### src/rtl/usr_pkg.sv
// Shared encodings for the universal shift register: operation modes and FSM states.
package usr_pkg;

  localparam logic [2:0] MODE_HOLD = 3'b000;
  localparam logic [2:0] MODE_LOAD = 3'b001;
  localparam logic [2:0] MODE_SHL  = 3'b010;
  localparam logic [2:0] MODE_SHR  = 3'b011;
  localparam logic [2:0] MODE_ROTL = 3'b100;
  localparam logic [2:0] MODE_ROTR = 3'b101;
  localparam logic [2:0] MODE_ASR  = 3'b110;
  localparam logic [2:0] MODE_RSVD = 3'b111;

  localparam logic [1:0] ST_IDLE = 2'd0;
  localparam logic [1:0] ST_RUN  = 2'd1;
  localparam logic [1:0] ST_DONE = 2'd2;

  // Only the movement operations are meaningful to repeat as a burst.
  function automatic logic is_burst_mode(input logic [2:0] m);
    return (m >= MODE_SHL) && (m <= MODE_ASR);
  endfunction

endpackage

### src/rtl/usr_step.sv
// Combinational next-value function shared by the single-step and burst paths.
module usr_step
  import usr_pkg::*;
#(
  parameter int WIDTH = 8
) (
  input  logic [WIDTH-1:0] q,
  input  logic [2:0]       mode,
  input  logic             serial_in,
  input  logic [WIDTH-1:0] d,
  output logic [WIDTH-1:0] next_q
);

  always_comb begin
    next_q = q;
    case (mode)
      MODE_LOAD: next_q = d;
      MODE_SHL:  next_q = {q[WIDTH-2:0], serial_in};
      MODE_SHR:  next_q = {serial_in, q[WIDTH-1:1]};
      MODE_ROTL: next_q = {q[WIDTH-2:0], q[WIDTH-1]};
      MODE_ROTR: next_q = {q[0], q[WIDTH-1:1]};
      MODE_ASR:  next_q = {q[WIDTH-1], q[WIDTH-1:1]};
      default:   next_q = q;
    endcase
  end

endmodule

### src/rtl/univ_shift_reg.sv
// Universal shift/rotate register with single-step operation and a counted burst FSM.
module univ_shift_reg
  import usr_pkg::*;
#(
  parameter int               WIDTH     = 8,
  parameter int               CNT_W     = $clog2(WIDTH) + 1,
  parameter logic [WIDTH-1:0] RESET_VAL = '0
) (
  input  logic             clk,
  input  logic             rst,
  input  logic             enable,
  input  logic [2:0]       mode,
  input  logic [WIDTH-1:0] d,
  input  logic             serial_in,
  input  logic             start,
  input  logic [CNT_W-1:0] amount,
  output logic [WIDTH-1:0] q,
  output logic [WIDTH-1:0] q_bar,
  output logic             so_msb,
  output logic             so_lsb,
  output logic             busy,
  output logic             done
);

  logic [1:0]       state;
  logic [CNT_W-1:0] count;
  logic [2:0]       cap_mode;
  logic [2:0]       step_mode;
  logic [WIDTH-1:0] next_q;

  // During a burst the captured mode drives the step; otherwise the live mode does.
  assign step_mode = (state == ST_RUN) ? cap_mode : mode;

  usr_step #(.WIDTH(WIDTH)) u_step (
    .q         (q),
    .mode      (step_mode),
    .serial_in (serial_in),
    .d         (d),
    .next_q    (next_q)
  );

  always_ff @(posedge clk) begin
    if (rst) begin
      q        <= RESET_VAL;
      state    <= ST_IDLE;
      count    <= '0;
      cap_mode <= MODE_HOLD;
    end else begin
      case (state)
        ST_IDLE: begin
          if (start && is_burst_mode(mode)) begin
            cap_mode <= mode;
            count    <= amount;
            state    <= (amount == '0) ? ST_DONE : ST_RUN;
          end else if (enable) begin
            q <= next_q;
          end
        end
        ST_RUN: begin
          if (enable) begin
            q     <= next_q;
            count <= count - CNT_W'(1);
            if (count == CNT_W'(1))
              state <= ST_DONE;
          end
        end
        ST_DONE: state <= ST_IDLE;
        default: state <= ST_IDLE;
      endcase
    end
  end

  assign q_bar  = ~q;
  assign so_msb = q[WIDTH-1];
  assign so_lsb = q[0];
  assign busy   = (state == ST_RUN);
  assign done   = (state == ST_DONE);

endmodule

### config.mk
export PLATFORM = ihp-sg13g2
export DESIGN_NAME = univ_shift_reg
export DESIGN_NICKNAME = d
export VERILOG_FILES = /design/src/rtl/usr_pkg.sv /design/src/rtl/usr_step.sv /design/src/rtl/univ_shift_reg.sv
export SDC_FILE = /design/constraint.sdc
export NUM_CORES = 1
export LEC_CHECK = 0
export BUFFER_PORTS_ARGS = -buffer_cell sg13g2_buf_2
export CELL_PAD_IN_SITES_DETAIL_PLACEMENT = 0
export CELL_PAD_IN_SITES_GLOBAL_PLACEMENT = 2
export CORE_MARGIN = 18
export CORE_UTILIZATION = 30
export CTS_CLUSTER_SIZE = 4
export DETAILED_ROUTE_END_ITERATION = 8
export GPL_TIMING_DRIVEN = 0
export PLACE_DENSITY_LB_ADDON = 0.15
export SYNTH_ARGS = -nofsm -noshare
export SYNTH_HDL_FRONTEND = slang
export SYNTH_HIERARCHICAL = 1
export SYNTH_SLANG_ARGS = --single-unit
### constraint.sdc
create_clock -name clk -period 2.5 [get_ports clk]
set_input_delay 0.375 -clock clk [delete_from_list [all_inputs] [get_ports clk]]
set_output_delay 0.375 -clock clk [all_outputs]
set_load 0.05 [all_outputs]
# Yosys cells after proc, flatten, opt, wreduce, memory -nomap -nowiden
# Cells that the tools add are included.
[totals] reg_bits=17 latch_bits=0 ram_bits=0 rom_bits=0 input_bits=20 output_inout_bits=20 word_cells=43 n_memories=0
[op_classes] add_sub_neg=1 n_mul=0 n_div=0 n_lt_le_gt_ge=2 n_eq_ne=13 shifts=0 n_mux=13 bitwise_logic=1 n_reduce_logical=9
[ops] operator="$pmux W8 S6" count=1
[ops] operator="$mux W8" count=2
[ops] operator="$pmux W8 S2" count=1
[ops] operator="$eq A3 B3 Y1 const B" count=3
[ops] operator="$mux W2" count=4
[ops] operator="$mux W4" count=2
[ops] operator="$not A8 Y8" count=1
[ops] operator="$pmux W4 S2" count=1
[ops] operator="$eq A3 B2 Y1 const B" count=2
[ops] operator="$ne A2 B2 Y1 const B" count=3
[ops] operator="$reduce_and A3 Y1" count=2
[ops] operator="$eq A4 B1 Y1 const B" count=1
[ops] operator="$logic_not A4 Y1" count=1
[ops] operator="$pmux W2 S2" count=1
[ops] operator="$reduce_and A2 Y1" count=2
[ops] operator="$sub A4 B1 Y4 const B" count=1
[ops] operator="$eq A3 B1 Y1 const B" count=1
[ops] operator="$ge A3 B2 Y1 const B" count=1
[ops] operator="$le A3 B3 Y1 const B" count=1
[ops] operator="$mux W3" count=1
[ops] operator="$eq A2 B1 Y1 const B" count=1
[ops] operator="$eq A2 B2 Y1 const B" count=1
[ops] operator="$logic_and A1 B1 Y1" count=2
[ops] operator="$logic_not A2 Y1" count=1
[ops] operator="2 further kinds" count=2

# Logic depth before layout (Yosys ltp)
# Gate-level depths: netlist of run 1.
[logic_depth] depth_word=7 mapped_depth=11 depth_no_buf=8

# Cells and area by module
# Netlist of run 1, hierarchy kept.
[modules_own_cells] module="univ_shift_reg" n_inst=1 cells_each=124 area_per_inst_um2=1859.7 seq_area_each_um2=832.8
[modules_own_cells] module="usr_step" n_inst=1 cells_each=78 area_per_inst_um2=810.5 seq_area_each_um2=0.0

# Worst setup path before layout of run 1
# Ideal clock, no wire load.
[synth_timing] kind="reg-to-reg" startpoint="register state[1]" endpoint="register q[1]" setup_ns=0.126 arrival_time_ns=1.233 t_required_ns=2.374 slack_ns=1.141 stages_incl_launch_ff=12 path_buffers=3 synth_period_minus_slack_ns=1.359 cell_sequence="dfrbpq_1 buf_4 nand2b_1 buf_4 mux2_1 buf_8 nand2b_1 a21o_1 a22oi_1 a21o_1 nand3_1 a21oi_1"
[synth_between] elab_chain_cells=7 elab_cells_between_ends=16 classes_between="eq/ne (8); mux (5); reduce/logical (3)"
[synth_lines] element="from (decl)" line_no="univ_shift_reg.sv:25" source="logic [1:0] state;"
[synth_lines] element="from (signal assigned)" line_no="univ_shift_reg.sv:54" source="state <= (amount == '0) ? ST_DONE : ST_RUN;"
[synth_lines] element="$eq A2 B1 Y1 *" line_no="univ_shift_reg.sv:32" source="assign step_mode = (state == ST_RUN) ? cap_mode : mode;"
[synth_lines] element="$mux W3 *" line_no="univ_shift_reg.sv:32"
[synth_lines] element="named net step_mode[2]" line_no="univ_shift_reg.sv:28" source="logic [2:0] step_mode;"
[synth_lines] element="$eq A3 B3 Y1 (tied with other cells)" line_no="usr_step.sv:16" source="case (mode)"
[synth_lines] element="$pmux W8 S6 *" line_no="usr_step.sv:16"
[synth_lines] element="named net next_q[1]" line_no="univ_shift_reg.sv:29" source="logic [WIDTH-1:0] next_q;"
[synth_lines] element="$mux W8 *" line_no="univ_shift_reg.sv:55, univ_shift_reg.sv:60"
[synth_lines] element="$mux W8" line_no="univ_shift_reg.sv:51" source="if (start && is_burst_mode(mode)) begin"
[synth_lines] element="$pmux W8 S2 *" line_no="univ_shift_reg.sv:49" source="case (state)"
[synth_lines] element="to (signal assigned)" line_no="univ_shift_reg.sv:56" source="q <= next_q;"
[synth_lines] element="to (signal assigned)" line_no="univ_shift_reg.sv:61" source="q <= next_q;"
[synth_lines] element="to (decl)" line_no="univ_shift_reg.sv:17" source="output logic [WIDTH-1:0] q,"
# Mark *: on every way through the listed nets, which the timed path passes. The rest lies on a longest branch. The select of a mux whose other input is x is not followed.
# A chain may end at the register's enable or synchronous reset.

# Final worst setup path of run 1
[layout_timing] startpoint="register state[1]" endpoint="register q[4]"
# The elaborated chain is that of the path after synthesis.

==> summary.txt, run 1 <==
Status
  – Status: finished, final reports clean

Cells and area
  – Nets: 294
  – Multi-input logic area: 1570 sq um
  – Most frequent cells in the layout: buf_2 (39), o21ai_1 (23), a21oi_1 (22)
  – Antenna Cells: 0
  – Share of post-route cells with drive strength above 1: 21.1%
  – Register area: approximately 830 sq um
  – Layout Area Growth over Synthesis: 23.6%
  – Final instance area: 3300 sq um
  – Fillers: 608
  – Commonest non-fill, non-tap cell in the layout: buf_2

Critical path
  – Critical path depth in cells: 13
  – Worst EP arrival: 1.87 ns
  – CP max FO: 8
  – Crit path cell chain: buf_4 -> nand2b_1 -> buf_4 -> buf_1 -> mux2_1 -> buf_8 -> buf_8 -> buf_1 -> a21oi_1 -> a21oi_2 -> a21o_1 -> nand3_1 -> a21oi_1
  – End of the worst register-to-register path: q[4]
  – Setup slack, reg-to-reg: 0.69 ns
  – Crit path capture: q[4]
  – Buffers & Inverters on Critical Path: 6
  – CP required: between 2 and 3 ns
  – Register-to-Register Path Depth: 13
  – Startpoint Class: register
  – CP max stage delay: ~0.18 ns
  – Critical Path Slowest Stage Cell: dfrbpq_1
  – Crit end category: register
  – Critical Setup Path Class: register to register
  – Cell family with most CP delay: buffers and inverters
  – FF-to-FF Start: state[1]
  – Crit. Startpoint: state[1]

Logic synthesis
  – Area share of the largest cell type after synthesis: 31.2%
  – Netlist Area Pre-Place: 2670 sq um
  – YS warnings: 4
  – Synth cell types: 32
  – Most area-hungry cell type in the Yosys netlist: dfrbpq_1
  – #FFs+latches synth: 17
  – Part of the Yosys area used for sequential elements: 31.2%
  – Ys flop type: dfrbpq_1
  – Largest cells by area after synthesis: dfrbpq_1 (31%), o21ai_1 (7.8%), a21oi_1 (7.5%)
  – Synth Instances: 202
  – Mean Syn Cell Area: around 13 sq um

Drt
  – First drt pass iteration count: 4
  – Drt total wl: 6.78 mm
  – Routed Antenna Nets: 0
  – Drt via density: 5.85
  – Via Count: 1608
  – 1st-iter DRT viols: approximately 80
  – # DRC: 0
  – Routed len/inst: 24.6 microns

STA
  – Peak Freq: 553 MHz
  – Part of the cycle the worst path needs: 72.3%
  – Fin. max-slew vios: 0
  – RSZ-0062 raised after global routing: no
  – Final hold viol count: 0
  – Setup_tns: 0 ns
  – Fin Clk Skew: slightly below 0.008 ns
  – Setup Viol. Count Final: 0
  – Final min period: 1.81 ns
  – Slew headroom: 86.1%
  – Max-fanout violation count: 0
  – Worst-Margin Slew: 0.349 ns

Floorplan
  – Die height: 130 microns
  – Die extent in x: 130 microns
  – Initial Utilization: 31.3%
  – Die ar.: 17000 sq um
  – Row count: 24
  – TAP cells: 0
  – I/O pin cnt: 40
  – Total core area: 8530 sq um

Global route
  – First-pass GRT wire length: 10.7 mm
  – Metal3 usage: 8.04%
  – Metal4 GRT Util: 0%
  – Vias in the first global route: 1654
  – Total congestion overflow: 0
  – Antenna violations before repair: 0
  – GRT Util Overall: under 10%
  – Largest net degree at the start of global routing: 9
  – GRT busiest layer: Metal2
  – GRT Metal2 Usage: 15.3%

CTS
  – H-tree Lvls: 2
  – Clock slew at reported path FFs: 0.04 ns
  – Number of buffers created by CTS: 5
  – Clk sinks: 17
  – Hold_buf cts: 0
  – Clk root buf: buf_4
  – Post-CTS setup buffers: 0
  – Post-CTS sizing: 0
  – CTS max path bufs: 2
  – CTS tree: done
  – Clock Latency Late Sink: 0.19 ns

Placed design
  – Placed cell areas: 3210 sq um
  – Detailed Place HPWL: between 5 and 6 mm
  – # port buffers: 38
  – Placer congestion estimate: 0.489

Job
  – Max Cap Viol: 0

Pwr
  – Power Dens Cells: 240 nW/um^2
  – Peak VDD IR: 2.09 mV
  – Leak: 330 nW

Min path
  – Hold Crit Class: register to register
layer usage:
layer   up-vias  routed length [microns]
Metal4        0                      132
Metal3       22                     2830
Metal2      725                     3810
Metal1      861                        -
Metal5        -                        0
flip-flops by register name, indices dropped and copies added (netlist names):
signal,cells
count,4
state,2
q,8
cap_mode,3
report_power, final:
group | total, mW | switching (mW) | internal, mW
combinational | 0.231 | 0.136 | 0.0947
clock | 0.147 | 0.0697 | 0.0771
sequential | 0.415 | 0.0194 | 0.396
synthesized netlist by cell type, types with 6 or more instances:
cell type	count
a21o_1	9
buf_1	6
nand3_1	12
a21oi_1	22
inv_1	14
o21ai_1	23
dfrbpq_1	17
nand2_1	12
nor2b_1	11
a22oi_1	15
nand2b_1	12
and2_1	7
cell families (layout without fill, tap and decap cells):
family                 after synthesis  count (layout)  share of synthesized area, %
AO/OA/AOI/OAI                       73              73                          27.8
XOR/XNOR                             1               1                         0.544
buffers and inverters               28              85                          9.65
flip-flops                          17              17                          31.2
multiplexers                         5               5                          3.40
other                                1              17                         0.272
AND/OR/NAND/NOR                     77              77                          27.1
area by class of cell:
class	instances	area share, %
clock buffers	5	2.20
flip-flops and latches	17	25.2
inverters	14	2.31
tie cells	17	3.74
plain buffers	14	5.50
repair buffers	49	12.9
multi-input cells	156	47.7
clock inverters	3	0.495
metrics by stage:
step / hold WS (ns) / utilization (%) / worst slack [ns] / instances / total power, mW
after CTS: 0.314 / 38.7 / 0.685 / 275 / 0.801
after global placement: 0.293 / 36.7 / 0.949 / 256 / 0.645
after detailed placement: 0.300 / 37.6 / 0.712 / 267 / 0.652
after floorplan: 0.283 / - / 1.14 / 218 / 0.580
after global routing: 0.332 / 38.7 / 0.506 / 275 / 0.836
final: 0.313 / 38.7 / 0.692 / 275 / 0.793
worst min-delay path: cells and delay by family, from the launching register on:
| kind | cells | cell delay [ns] |
|---|---|---|
| and+or+nand+nor | 1 | 0.04 |
| DFF | 1 | 0.18 |
| AOI/OAI and AO/OA | 1 | 0.06 |
worst min-delay path by stage:
stage | from | to | slack, ns | cells past startpoint
4_1_cts | cap_mode[1] | cap_mode[1] | 0.31 | 2
3_5_place_dp | cap_mode[1] | cap_mode[1] | 0.30 | 2
5_1_grt | cap_mode[1] | cap_mode[1] | 0.33 | 2
3_3_place_gp | cap_mode[1] | cap_mode[1] | 0.29 | 2
6_report | cap_mode[2] | cap_mode[2] | 0.31 | 2
2_1_floorplan | cap_mode[0] | cap_mode[0] | 0.28 | 2
No activity file was read; power rests on OpenSTA's default activity.
==> run 2, diff against run 1 <==
clock period = 1.8 ns   (was 2.5 ns; I/O delays follow)
==> run 2 against run 1 <==
Count of clock-buffer cells in the layout did not move. Sequential share of layout area fell by 0.083 points. Largest cell class unchanged. Largest power group unchanged. Wire length did not move. Worst hold slack got worse by 0.063 ns.
==> summary.txt, run 2 (synthesized netlist as in run 1, its figures left out) <==
Cells and area
  – Largest regs: q x8, count x4, cap_mode x3
  – Most frequent cells in the layout: buf_2 (40), o21ai_1 (23), a21oi_1 (22)
  – Nets: 294 (unchanged)
  – Share of post-route cells with drive strength above 1: 22.5% (+1.5 points)
  – Biggest register: q
  – Largest register FFs: 8 (unchanged)
  – Commonest non-fill, non-tap cell in the layout: buf_2
  – Fin cells: 275 (unchanged)
  – Fillers: 608 (unchanged)
  – Antenna Cells: 0 (unchanged)
  – Layout Area Growth over Synthesis: 24.3%
  – Fin util: 38.9% (+0.21 points)

STA
  – Part of the cycle the worst path needs: 92.1% (+20 points)
  – Max-fanout violation count: 0 (unchanged)
  – Setup_tns: 0 ns (unchanged)
  – Hold Slack: 0.250 ns (-0.0627 ns)
  – Final worst setup slack: 0.142 ns (-0.550 ns)
  – Setup Viol. Count Final: 0 (unchanged)
  – Peak Freq: 603 MHz (+9.1%)
  – Worst-Margin Slew: 0.355 ns (+0.00691 ns)
  – Final hold viol count: 0 (unchanged)
  – Final min period: 1.66 ns (-0.150 ns)
  – RSZ-0062 raised after global routing: no
  – Slew headroom: 85.8% (-0.28 points)
  – Fin. max-slew vios: 0 (unchanged)
  – Fin Clk Skew: 0.00748 ns (-0.000392 ns)

Pwr
  – Leak: 329 nW (-0.31%)
  – Comb pwr share: 29.4% (+0.3 points)
  – NetSw: 0.313 mW (+39%)
  – Peak VDD IR: 2.90 mV (+39%)
  – Sw frac: 28.3% (-0.11 points)
  – Sequential share of power: 52.2% (about the same)
  – Power Dens Cells: 333 nW/um^2 (+39%)
  – Clk pwr share: 18.4% (about the same)
  – P_int: 0.792 mW (+40%)

Drt
  – Metal4 wire len: 181 microns (+37%)
  – Routed len/inst: 24.6 microns (unchanged)
  – First drt pass iteration count: 4 (unchanged)
  – Drt total wl: 6.78 mm (unchanged)
  – Routed Antenna Nets: 0 (unchanged)
  – Metal2 WL: 3.74 mm (-2.0%)
  – # DRC: 0 (unchanged)
  – Metal3 Routed Length: 2.85 mm (+0.88%)
  – Drt via density: 5.93 (+1.4%)
  – 1st-iter DRT viols: 77 (-1.3%)
  – Via Count: 1631 (+1.4%)

Critical path
  – CP max stage delay: 0.18 ns (about the same)
  – CP max FO: 8 (unchanged)
  – CP most frequent cell: buf_4
  – Worst EP arrival: 1.71 ns (-0.16 ns)
  – Crit. Startpoint: state[1]
  – CP required: 1.86 ns (-0.70 ns)
  – Crit end category: register
  – Crit path cell chain: buf_4 -> nand2b_1 -> buf_4 -> buf_4 -> mux2_1 -> buf_8 -> nor2_2 -> a22oi_1 -> a22oi_1 -> a21o_1 -> nand3_1 -> a21oi_1
  – FF-to-FF Start: state[1]
  – Cell family with most CP delay: buffers and inverters
  – Critical Path Slowest Stage Cell: dfrbpq_1
  – Startpoint Class: register
  – Critical Setup Path Class: register to register
  – Buffers & Inverters on Critical Path: 4 (-2)

CTS
  – CTS max path bufs: 2 (unchanged)
  – Clock Latency Late Sink: 0.19 ns (about the same)
  – Clk root buf: buf_4
  – Clock slew at reported path FFs: 0.04 ns (about the same)
  – CTS tree: done
  – Clk sinks: 17 (unchanged)
  – H-tree Lvls: 2 (unchanged)
  – Number of buffers created by CTS: 5 (unchanged)
  – Hold_buf cts: 0 (unchanged)

Floorplan
  – I/O pin cnt: 40 (unchanged)
  – TAP cells: 0 (unchanged)
  – Row count: 24 (unchanged)
  – Die extent in x: 130 microns (unchanged)
  – Die ar.: 17000 sq um (unchanged)
  – Initial Utilization: 31.3% (unchanged)
  – Die height: 130 microns (unchanged)
  – Total core area: 8530 sq um (unchanged)

Placed design
  – # port buffers: 38 (unchanged)
  – Placer congestion estimate: 0.489 (unchanged)
  – Detailed Place HPWL: 5.50 mm (unchanged)
  – DP Cell Count: 267 (unchanged)
  – Pre-CTS setup slack: 0.0123 ns (-0.700 ns)

Global route
  – Vias in the first global route: 1656 (+0.12%)
  – First-pass GRT wire length: 10.7 mm (unchanged)
  – Total congestion overflow: 0 (unchanged)
  – Largest net degree at the start of global routing: 9 (unchanged)
  – GRT Util Overall: 5.60% (unchanged)
  – Antenna violations before repair: 0 (unchanged)

Status
  – Status: finished, final reports clean

Min path
  – Hold Crit Class: input port to register
  – Hold Path Origin: rst

Job
  – Max Cap Viol: 0 (unchanged)
-- run 2: cell count changes in the layout (fill, tap and decap cells not counted) --
cell	before	now
buf_4	9	11
buf_2	39	40
dfrbpq_2	0	1
dfrbpq_1	17	16
buf_1	17	14
-- run 2: worst paths after layout --
check                                    to  slack [ns]  depth (start not counted)
worst max-delay path                   q[4]        0.14                         12
worst min-delay path               state[1]        0.25                          2
worst min register to register  cap_mode[2]        0.31                          2
worst max register to register         q[4]        0.14                         12
-- run 2: timing repair --
item                                   CTS  global route
setup buffers                            0             0
gates resized for setup                  1             5
setup endpoints to repair                4             7
pin swaps                                0             1
endpoints found under the hold margin    0             0
-- run 2: cell type report --
type                       instances  area (sq um)  area share, %
multi-input combinational        156          1570           47.4
clock inverter                     3          16.3          0.492
timing repair buffer              49           441           13.3
clock buffer                       5          72.6           2.19
sequential                        17           835           25.2
buffer                            14           181           5.47
inverter                          14          76.2           2.30
tie                               17           123           3.72
-- run 2: per-layer routing --
metal | global-route usage (%) | vias up | part of all wire (%)
Metal2 | 15.3 | 746 | 55
Metal4 | 0 | 0 | 2.7
Metal5 | 0 | - | 0
Metal3 | 8.02 | 28 | 42
Metal1 | - | 857 | -
-- run 2: worst reg2reg max path, stage by stage, from the launching register on --
cell and delay [ns]:
dfrbpq_1 0.18, buf_4 0.11, nand2b_1 0.08, buf_4 0.10
buf_4 0.11, mux2_1 0.18, buf_8 0.09, nor2_2 0.18
a22oi_1 0.14, a22oi_1 0.10, a21o_1 0.09, nand3_1 0.08
a21oi_1 0.08
-- run 2: per-stage QoR --
| stage | area [sq um] | total power, mW |
|---|---|---|
| global placement | 3130 | 0.895 |
| detailed placement | 3210 | 0.906 |
| global route | 3320 | 1.17 |
| floorplan | 2790 | 0.805 |
| finish | 3320 | 1.11 |
| CTS | 3300 | 1.11 |
-- run 2: power groups by stage --
stage	sequential, mW	clock, mW	combinational, mW
floorplan	0.593	0	0.212
CTS	0.577	0.213	0.323
global placement	0.584	0	0.311
global route	0.582	0.229	0.356
finish	0.577	0.203	0.325
detailed placement	0.584	0	0.322
==> run 3, diff against run 2 <==
CELL_PAD_IN_SITES_DETAIL_PLACEMENT = default   (was 0)
CELL_PAD_IN_SITES_GLOBAL_PLACEMENT = default   (was 2)
==> run 3 against run 2 <==
Clock power up 2%. Combinational power about the same. Power about the same. First-iteration DRC count down 14%. Core utilization down 0.064 points. Critical path type unchanged. Design area down 0.16%. Via count up 1.5%. Wire length down 4.0%. Clock skew down 0.0015 ns.
==> summary.txt, run 3 (synthesized netlist as in run 1, its figures left out) <==
Status
  – Status: finished, final reports clean

Critical path
  – Crit end category: register
  – CP most frequent cell: buf_4
  – Critical Path Slowest Stage Cell: mux2_1
  – Worst EP arrival: 1.71 ns (about the same)
  – Buffers & Inverters on Critical Path: 4 (unchanged)
  – Startpoint Class: register
  – Cell family with most CP delay: compound AO/OA/AOI/OAI gates
  – Critical Setup Path Class: register to register
  – CP max FO: 8 (unchanged)
  – CP required: 1.86 ns (about the same)
  – CP max stage delay: 0.20 ns (+0.02 ns)
  – Crit path cell chain: buf_4 -> nand2b_1 -> buf_4 -> mux2_1 -> buf_4 -> buf_1 -> a21oi_1 -> a21oi_2 -> a21o_1 -> nand3_1 -> a21oi_1

Placed design
  – Detailed Place HPWL: 5.14 mm (-6.6%)
  – Placed cell areas: 3210 sq um (unchanged)
  – # port buffers: 38 (unchanged)
  – DP Cell Count: 267 (unchanged)
  – Placer congestion estimate: 0.498 (+2.0%)

Drt
  – # DRC: 0 (unchanged)
  – Drt total wl: 6.50 mm (-4.0%)
  – First drt pass iteration count: 4 (unchanged)
  – Drt via density: 6.02 (+1.5%)
  – 1st-iter DRT viols: 66 (-14%)
  – Routed len/inst: 23.6 microns (-4.0%)
  – Routed Antenna Nets: 0 (unchanged)
  – Via Count: 1655 (+1.5%)

Cells and area
  – Fillers: 586 (-3.6%)
  – Fin cells: 275 (unchanged)
  – Most frequent cells in the layout: buf_2 (41), o21ai_1 (23), a21oi_1 (22)
  – Biggest register: q
  – Register area: 835 sq um (unchanged)
  – Largest regs: q x8, count x4, cap_mode x3
  – Final instance area: 3310 sq um (-0.16%)
  – Commonest non-fill, non-tap cell in the layout: buf_2
  – Multi-input logic area: 1570 sq um (unchanged)
  – Nets: 294 (unchanged)
  – Fin util: 38.8% (-0.064 points)
  – Share of post-route cells with drive strength above 1: 22.5% (unchanged)
  – Layout Area Growth over Synthesis: 24.0%
  – Largest register FFs: 8 (unchanged)
  – Antenna Cells: 0 (unchanged)

Pwr
  – Leak: 334 nW (+1.5%)
  – Peak VDD IR: 1.24 mV (-57%)
  – Power Dens Cells: 334 nW/um^2 (+0.20%)

Floorplan
  – I/O pin cnt: 40 (unchanged)
  – Die height: 130 microns (unchanged)
  – Initial Utilization: 31.3% (unchanged)
  – Die extent in x: 130 microns (unchanged)
  – Die ar.: 17000 sq um (unchanged)
  – Row count: 24 (unchanged)
  – Total core area: 8530 sq um (unchanged)
  – TAP cells: 0 (unchanged)

CTS
  – CTS max path bufs: 2 (unchanged)
  – Clk sinks: 17 (unchanged)
  – CTS tree: done
  – Hold_buf cts: 0 (unchanged)
  – Post-CTS setup buffers: 0 (unchanged)
  – Clk root buf: buf_4
  – H-tree Lvls: 2 (unchanged)
  – Number of buffers created by CTS: 5 (unchanged)
  – Clock slew at reported path FFs: 0.04 ns (about the same)
  – Clock Latency Late Sink: 0.19 ns (about the same)

Global route
  – Largest net degree at the start of global routing: 9 (unchanged)
  – Antenna violations before repair: 0 (unchanged)
  – GRT Util Overall: 5.46% (-0.14 points)
  – Total congestion overflow: 0 (unchanged)
  – Vias in the first global route: 1679 (+1.4%)
  – First-pass GRT wire length: 10.6 mm (-1.2%)

Job
  – Max Cap Viol: 0 (unchanged)

STA
  – Final hold viol count: 0 (unchanged)
  – Fin Clk Skew: 0.00600 ns (-0.00148 ns)
  – Hold Slack: 0.234 ns (-0.0160 ns)
  – Part of the cycle the worst path needs: 91.8% (-0.27 points)
  – Peak Freq: 605 MHz (+0.30%)
  – Max-fanout violation count: 0 (unchanged)
  – Fin. max-slew vios: 0 (unchanged)
  – Worst-Margin Slew: 0.356 ns (+0.000175 ns)
  – Setup Viol. Count Final: 0 (unchanged)
  – Setup_tns: 0 ns (unchanged)
  – Final min period: 1.65 ns (-0.00494 ns)
  – Slew headroom: 85.8% (about the same)
  – RSZ-0062 raised after global routing: no

Min path
  – Hold Crit Class: input port to register
[run 3: cell type report]
class | instances | share of cell area, %
sequential | 17 | 25.2
tie | 17 | 3.72
buffer | 14 | 5.48
clock buffer | 5 | 2.19
inverter | 14 | 2.30
timing repair buffer | 49 | 13.1
multi-input combinational | 156 | 47.5
clock inverter | 3 | 0.493
[run 3: worst register-to-register path: cells and delay by family (launching register included)]
kind                   cells  stage delay (ns)
and+or+nand+nor            2             0.16
buffers and inverters      4             0.49
AOI/OAI and AO/OA          4             0.51
DFF                        1             0.17
muxes                      1             0.20
[run 3: per-stage QoR]
step	total power, mW	worst slack, ns
after global placement	0.890	0.297
final	1.11	0.147
after CTS	1.11	0.0425
after global routing	1.17	0.0136
after detailed placement	0.901	0.0146
after floorplan	0.805	0.441
[run 3: metal layers]
layer / GRT usage (%) / vias to the layer above / wire [microns]
Metal1: - / 863 / -
Metal4: 0.110 / 2 / 181
Metal2: 13.1 / 747 / 3250
Metal5: 0 / - / 10
Metal3: 9.14 / 43 / 3060
[run 3: path summary, 6_finish.rpt]
check	end	start	slack (ns)	cells past startpoint
min	count[3]	rst	0.23	2
max reg2reg	q[6]	state[1]	0.15	11
max	q[6]	state[1]	0.15	11
min reg2reg	cap_mode[0]	cap_mode[0]	0.31	2
[run 3: where the power goes]
part,switching [mW],total [mW],internal (mW)
Combinational,0.188,0.322,0.134
Clock,0.100,0.208,0.107
Sequential,0.0261,0.576,0.550
Total,0.314,1.11,0.791
[run 3: timing repair]
item	in CTS	in global routing
endpoints found under the setup margin	3	6
pin swaps	0	1
resized for setup	1	4
